**src/rtl/booth_mult_pkg.sv**
```systemverilog
// Shared types for the radix-4 Booth multiplier: FSM states and Booth recode digits.
package booth_mult_pkg;

    typedef enum logic [1:0] {
        IDLE,
        RUN,
        DONE
    } state_t;

    typedef enum logic [2:0] {
        ZERO,
        PM,
        P2M,
        NM,
        N2M
    } booth_t;

endpackage

```
**src/rtl/booth_enc.sv**
```systemverilog
// Radix-4 Booth recoder: maps a 3-bit window {b[i+1], b[i], b[i-1]} to a multiple of M.
module booth_enc
    import booth_mult_pkg::*;
(
    input  logic [2:0] bits,
    output booth_t     code
);

    always_comb begin
        code = ZERO;
        case (bits)
            3'b001, 3'b010: code = PM;
            3'b011:         code = P2M;
            3'b100:         code = N2M;
            3'b101, 3'b110: code = NM;
            default:        code = ZERO;
        endcase
    end

endmodule

```
**src/rtl/booth_mult.sv**
```systemverilog
// Sequential signed radix-4 Booth multiplier, WIDTH/2 iterations per product.
// Define BOOTH_OVF_EN to build the signed-overflow (exception) flag; otherwise it is tied low.
module booth_mult
    import booth_mult_pkg::*;
#(
    parameter int WIDTH = 32
) (
    input  logic             clock,
    input  logic             reset,
    input  logic             start,
    input  logic [WIDTH-1:0] operand_a,
    input  logic [WIDTH-1:0] operand_b,
    output logic [WIDTH-1:0] result,
    output logic             result_rdy,
    output logic             busy,
    output logic             exception
);

    localparam int PW    = 2 * WIDTH + 3;
    localparam int CNT_W = $clog2(WIDTH);
    localparam logic [CNT_W-1:0] LAST = CNT_W'(WIDTH / 2 - 1);

    if ((WIDTH < 4) || (WIDTH % 2 != 0)) begin : g_width_check
        $error("booth_mult: WIDTH must be even and at least 4");
    end

    state_t                   state;
    state_t                   state_nxt;
    logic [CNT_W-1:0]         cnt;
    logic signed [WIDTH-1:0]  m;
    logic signed [PW-1:0]     prod;
    logic signed [PW-1:0]     prod_nxt;
    logic signed [WIDTH+1:0]  m_ext;
    logic signed [WIDTH+1:0]  m_dbl;
    logic signed [WIDTH+1:0]  addend;
    logic signed [WIDTH+1:0]  acc;
    booth_t                   code;
    logic                     accept;
    logic                     last;

    assign accept = start && (state != RUN);
    assign last   = (state == RUN) && (cnt == LAST);

    booth_enc u_enc (
        .bits (prod[2:0]),
        .code (code)
    );

    // Partial-product selection, add into the upper WIDTH+2 bits, then arithmetic shift by 2.
    assign m_ext = {{2{m[WIDTH-1]}}, m};
    assign m_dbl = {m[WIDTH-1], m, 1'b0};

    always_comb begin
        addend = '0;
        case (code)
            PM:      addend = m_ext;
            P2M:     addend = m_dbl;
            NM:      addend = -m_ext;
            N2M:     addend = -m_dbl;
            default: addend = '0;
        endcase
        acc      = prod[PW-1 -: WIDTH+2] + addend;
        prod_nxt = $signed({acc, prod[WIDTH:0]}) >>> 2;
    end

    always_ff @(posedge clock) begin
        if (reset) state <= IDLE;
        else       state <= state_nxt;
    end

    always_comb begin
        state_nxt = state;
        case (state)
            IDLE:    if (start) state_nxt = RUN;
            RUN:     if (last)  state_nxt = DONE;
            DONE:    state_nxt = start ? RUN : IDLE;
            default: state_nxt = IDLE;
        endcase
    end

    always_comb begin
        result_rdy = (state == DONE);
        busy       = (state == RUN);
    end

    always_ff @(posedge clock) begin
        if (reset) begin
            cnt    <= '0;
            result <= '0;
        end else if (accept) begin
            cnt <= '0;
        end else if (state == RUN) begin
            cnt <= cnt + 1'b1;
            if (last) result <= prod_nxt[WIDTH:1];
        end
    end

    always_ff @(posedge clock) begin
        if (accept) begin
            m    <= operand_a;
            prod <= {{(WIDTH + 2){1'b0}}, operand_b, 1'b0};
        end else if (state == RUN) begin
            prod <= prod_nxt;
        end
    end

`ifdef BOOTH_OVF_EN
    logic             exc;
    logic [WIDTH-1:0] prod_hi;
    logic             ovf;

    // Overflow when the upper half of the 2*WIDTH product is not a pure sign extension.
    assign prod_hi = prod_nxt[2*WIDTH:WIDTH+1];
    assign ovf     = (prod_hi != {WIDTH{prod_nxt[WIDTH]}});

    always_ff @(posedge clock) begin
        if (reset)     exc <= 1'b0;
        else if (last) exc <= ovf;
    end

    assign exception = exc;
`else
    assign exception = 1'b0;
`endif

endmodule

```
**config.mk**
```make
export PLATFORM = ihp-sg13g2
export DESIGN_NAME = booth_mult
export DESIGN_NICKNAME = d
export VERILOG_FILES = /design/src/rtl/booth_mult_pkg.sv /design/src/rtl/booth_enc.sv /design/src/rtl/booth_mult.sv
export SDC_FILE = /design/constraint.sdc
export NUM_CORES = 1
export LEC_CHECK = 0
export BUFFER_PORTS_ARGS = -buffer_cell sg13g2_buf_2
export CAP_MARGIN = 20
export CORE_MARGIN = 35
export CORE_UTILIZATION = 30
export CTS_CLUSTER_DIAMETER = 100
export DETAILED_ROUTE_END_ITERATION = 6
export MAX_ROUTING_LAYER = Metal4
export PLACE_DENSITY = 0.52
export SLEW_MARGIN = 10
export SYNTH_ARGS = -nofsm -noshare
export SYNTH_HDL_FRONTEND = slang
export SYNTH_SLANG_ARGS = --single-unit
export TNS_END_PERCENT = 1
```
**constraint.sdc**
```tcl
create_clock -name clock -period 8.3 [get_ports clock]
set_clock_uncertainty 0.1 [all_clocks]
set_input_delay 1.245 -clock clock [delete_from_list [all_inputs] [get_ports clock]]
set_output_delay 1.245 -clock clock [all_outputs]
set_load 0.005 [all_outputs]
```
# Yosys cells after proc, flatten, opt, wreduce, memory -nomap -nowiden
# Cells that the tools add are included.
classes:
  n_addsub: 4
  eq_ne: 16
  muxes: 8
  n_bitwise: 1
  reduce_logical: 9
ops:
  columns: ["operator", "count"]
  rows:
  - ["$pmux 34 s4", 1]
  - ["$mux 33", 2]
  - ["$add 34x34->34", 1]
  - ["$neg 32->34", 1]
  - ["$neg 33->34", 1]
  - ["$eq 3x2->1 const B", 4]
  - ["$eq 3x3->1 const B", 4]
  - ["$pmux 3 s4", 1]
  - ["$eq 3x1->1 const B", 2]
  - ["$pmux 2 s3", 1]
  - ["$reduce_or 2->1", 3]
  - ["$add 5x1->5 const B", 1]
  - ["$eq 5x4->1 const B", 1]
  - ["$mux 2", 2]
  - ["$ne 2x1->1 const B", 2]
  - ["$reduce_and 3->1", 1]
  - ["$eq 2x1->1 const B", 1]
  - ["$eq 2x2->1 const B", 1]
  - ["$logic_and 1x1->1", 2]
  - ["$logic_not 2->1", 1]
  - ["$ne 2x2->1 const B", 1]
  - ["$reduce_and 2->1", 1]
  - ["$reduce_bool 2->1", 1]
  - ["$mux 1", 1]
  - ["$not 1->1", 1]
totals:
  ff_bits: 136
  inputBits: 67
  out_inout_bits: 35
  word_cells: 44

# Depth between registers and ports, before layout
logic_depth:
  ltp_word: 8
  ltp_mapped: 22
  mapped_depth_nobuf: 17

# Hierarchy
# Synthesis repeated with hierarchy kept, for this count alone.
unflattened:
  cells_unflattened: 1276
  hier_area_um2: 17814.4
modules_own_cells:
  columns: ["module", "n_inst", "cells_each", "area_per_inst_um2", "seq_area_each_um2"]
  rows:
  - ["booth_mult", 1, 1270, 17752.7, 6662.5]
  - ["booth_enc", 1, 6, 61.7, 0.0]

# Worst setup path after synthesis
# No wires, ideal clock.
synth_timing:
  kind: "register to register"
  startpoint: "reg m[0]"
  endpoint: "reg prod[63]"
  setup_ns: 0.132
  arrival_ns: 2.712
  required_time_ns: 8.068
  path_slack_ns: 5.356
  path_stages_with_launch: 22
  path_buffers: 4
  period_less_slack_ns: 2.944
  path_cell_list: "dfrbpq_1 > buf_8 > nor4_2 > nand4_1 > buf_4 > or4_1 > buf_2 > nor2_2 > nand4_1 > nand2_1 > xor2_1 > o21ai_1 > a21oi_1 > xnor2_1 > or4_1 > o21ai_1 > nand3_1 > buf_8 > a22oi_1 > nand4_1 > mux2_1 > nand4_1"
synth_via:
  elab_chain_cells: 3
  word_cells_on_any_way: 4
  cone_classes: "add/sub: 3; mux: 1"
synth_lines:
  columns: ["item", "line_no", "source"]
  rows:
  - ["start: declaration", "booth_mult.sv:30", "logic signed [WIDTH-1:0] m;"]
  - ["start signal: assignment", "booth_mult.sv:100", "m <= operand_a;"]
  - ["$neg 33->34 or $neg 32->34 (tied branches)", "booth_mult.sv:59, booth_mult.sv:58", null]
  - ["$pmux 34 s4 *", "booth_mult.sv:55", "case (code)"]
  - ["$add 34x34->34 *", "booth_mult.sv:62", "acc = prod[PW-1 -: WIDTH+2] + addend;"]
  - ["end signal: assignment", "booth_mult.sv:101", "prod <= {{(WIDTH + 2){1'b0}}, operand_b, 1'b0};"]
  - ["end signal: assignment", "booth_mult.sv:103", "prod <= prod_nxt;"]
  - ["end: declaration", "booth_mult.sv:31", "logic signed [PW-1:0] prod;"]
# Mark *: on every way between the ends. The rest lies on a longest branch, timed or not.
# A chain may end at the register's enable or synchronous reset.

# Worst setup path after layout
layout_timing:
  startpoint: "reg m[1]"
  endpoint: "reg prod[62]"
# Same word-level chain as after synthesis.

==> flow_summary.toml <==
[finish]
syn2layout_area_growth_pct = 17.03
drive_gt1_share_pct = 10.04
antenna_cells = 0
fin_nets = 1694

[sta]
rsz0062_at_grt = "false"
drv_slew = 0
timing.fmax_mhz = 242.6
drv_fanout = 1
setup_violations = 0
finalHoldViolations = 0
period_share_pct = 49.67
relSlewSlack_pct = 79.05
fin_setup_tns_ps = 0
tightest_slew_ps = 525.2
fin_ws_ps = 4177
period_minus_slack_ps = 4123

[clocking]
cts_tree = "done"
postCtsResizedCells = 0
cts-hold-fix-buffers = 0
insertion_delay_ps = 380
cts_setup_buffers = 0
numCtsBuffers = 49
htree_num_levels = 5
clockBufferDepth = 3
cts.sinks = 136
path_clk_slew_ps = 30
clock_tree.root_cell = "buf_8"

[drt]
drcViolationCount = 0
route.antenna.remaining_nets = 0
drt_iter0_markers = 403
wl_metal2_um = 20650
dr.pass1.iters = 5
route.metal3.wl_um = 18670
vias = 9562
metal4_length_um = 840
wl_per_cell_um = 24.59
viasPerCell = 5.855
wl_um = 40160

[grt]
grt.total_usage_pct = 7.095
grt_max_degree = 17
grt_pass1_wl_um = 63190
overflow = 0
grt_antenna_before_repair = 0
first_global_vias = 9799

[floorplanning]
die_h_um = 319.2
die_area_um2 = 101900
io_pins = 102
initial_utilization_pct = 30.43
die_width_um = 319.2
core_area_um2 = 61210
tapCellCount = 0
row_count = 65

[synthesis]
netlist_instances = 1350
ys_types = 37
synth_area_leaders = "dfrbpq_1 (36%), nand2_1 (6.9%), a21oi_1 (6.7%)"
synthMostInstantiatedCell = "nand2_1"
synth_top_area_share_pct = 35.77
synth_area_leader_cell = "dfrbpq_1"
synth-compound-area-share_pct = 18.66
synth-seq-area-share_pct = 35.77
yosys_warnings = 1
synth-simple-area-share_pct = 26.97
synthTopCellsByCount = "nand2_1 (177), a21oi_1 (137), dfrbpq_1 (136)"
ys_seq_elements = 136
synth_comb_area_leader = "simple AND/OR/NAND/NOR gates"
synth_top_flop_cell = "dfrbpq_1"
syn_avg_cell_area_um2 = 13.80
synth_mux_area_share_pct = 5.260
synth-xor-area-share_pct = 5.533
syn-cell-area_um2 = 18630

[flow_run]
drv_cap = 0

[placed_design]
portBuffers = 100
routabilityCongestion = 0.6404
dp_hpwl_um = 31450
place_ws_ps = 4249

[pwr]
comb_power_share_pct = 25.8
netSwitchingFraction_pct = 27.48
clkPwrFrac_pct = 31.6
power.leakage_nw = 2542
power_density_nw_per_um2 = 121.0
p_int_w = 0.001910
p_switching_w = 0.0007248
peakVddDrop_v = 0.004015
seqPwrFrac_pct = 42.5

[status]
violations = "max-fanout violations"
status = "finished with violations"

[worst_setup_path]
slowest_delay_ps = 560
worst-endpoint-arrival_ps = 4270
end_kind = "flip-flop"
worst-path-max-fanout = 8
required_ps = 8450
cp_cell_sequence = "nor4_2 -> nand4_1 -> nor4_2 -> buf_1 -> nand3_1 -> and4_1 -> or4_1 -> and2_1 -> xnor2_1 -> or4_1 -> o21ai_1 -> nand3_1 -> a22oi_1 -> nand3_1 -> xnor2_1 -> o21ai_1"
cp_common_cell = "nand3_1"
crit_path_top_delay_cell = "nand4_1"
crit_type = "flip-flop to flip-flop"
critPathLaunchType = "flip-flop"

[worst_hold_path]
hp-class = "flip-flop to flip-flop"
kinds of logic after synthesis:
| logic type | count (synthesis) |
|---|---|
| flops | 136 |
| simple gates | 557 |
| xor+xnor | 71 |
| other cells | 2 |
| mux | 54 |
| compound gates | 346 |
| buf+inv | 184 |
power by group through the flow:
stage          logic (W)  registers, W  clock network [W]
2_1_floorplan   0.000581       0.00109                  0
3_3_place_gp    0.000673       0.00113                  0
3_5_place_dp    0.000677       0.00113                  0
4_1_cts         0.000682       0.00112           0.000850
5_1_grt         0.000766       0.00114           0.000885
6_report        0.000682       0.00112           0.000834
final cells by class:
cell class	count	area (um2)
fill	4087	39410
multi-input combinational	1028	10510
sequential	136	6662
timing repair buffer	224	1807
clock buffer	49	1504
tie	137	994.3
inverter	51	277.6
clock inverter	8	43.55
critical path, delay by kind of cell, from the launching register on:
kind	cells	cell delay, ps
compound gates	3	360
xor+xnor	2	280
buf+inv	1	230
flops	1	220
simple gates	10	2790
layer usage:
layer / GRT usage [%] / part of all wire [%] / vias to the layer above
Metal4: 0 / 2.1 / 0
Metal1: - / - / 5189
Metal3: 8.733 / 46 / 153
Metal5: - / 0 / -
Metal2: 12.15 / 51 / 4220
cells in the final DEF (no fill, tap or decap), drive strengths merged, types with 35 or more instances in the layout:
master	count
buf	273
nand2	178
a21oi	139
dfrbpq	136
tiehi	136
o21ai	122
nor2	83
inv	59
xnor2	55
mux2	54
nor2b	51
nand3b	36
nor3	35
final timing paths:
kind	to	slack (ps)	cells past startpoint	startpoint
worst max register to register	prod[62]$_SDFFE_PP0P_	4180	16	m[1]$_DFFE_PP_
worst max-delay path	prod[62]$_SDFFE_PP0P_	4180	16	m[1]$_DFFE_PP_
worst min register to register	prod[6]$_DFFE_PP_	190	2	prod[8]$_DFFE_PP_
worst min-delay path	prod[6]$_DFFE_PP_	190	2	prod[8]$_DFFE_PP_
state kept, by name, indices dropped and copies added, names as in the netlist:
name / cells
result: 32
prod: 65
state: 2
cnt: 5
m: 32
metrics by stage:
step                      area [um2]  instances  util, %  hold slack, ps  total power [W]
final                          21800       1633    35.62           193.4         0.002638
after detailed placement       20250       1576    33.09           185.0         0.001808
after floorplan                19610       1485        -           170.4         0.001671
after global routing           21800       1633    35.62           212.5         0.002789
after global placement         20250       1576    33.09           183.0         0.001803
after CTS                      21800       1633    35.62           182.0         0.002656
Power figures use the tool's default switching activity.
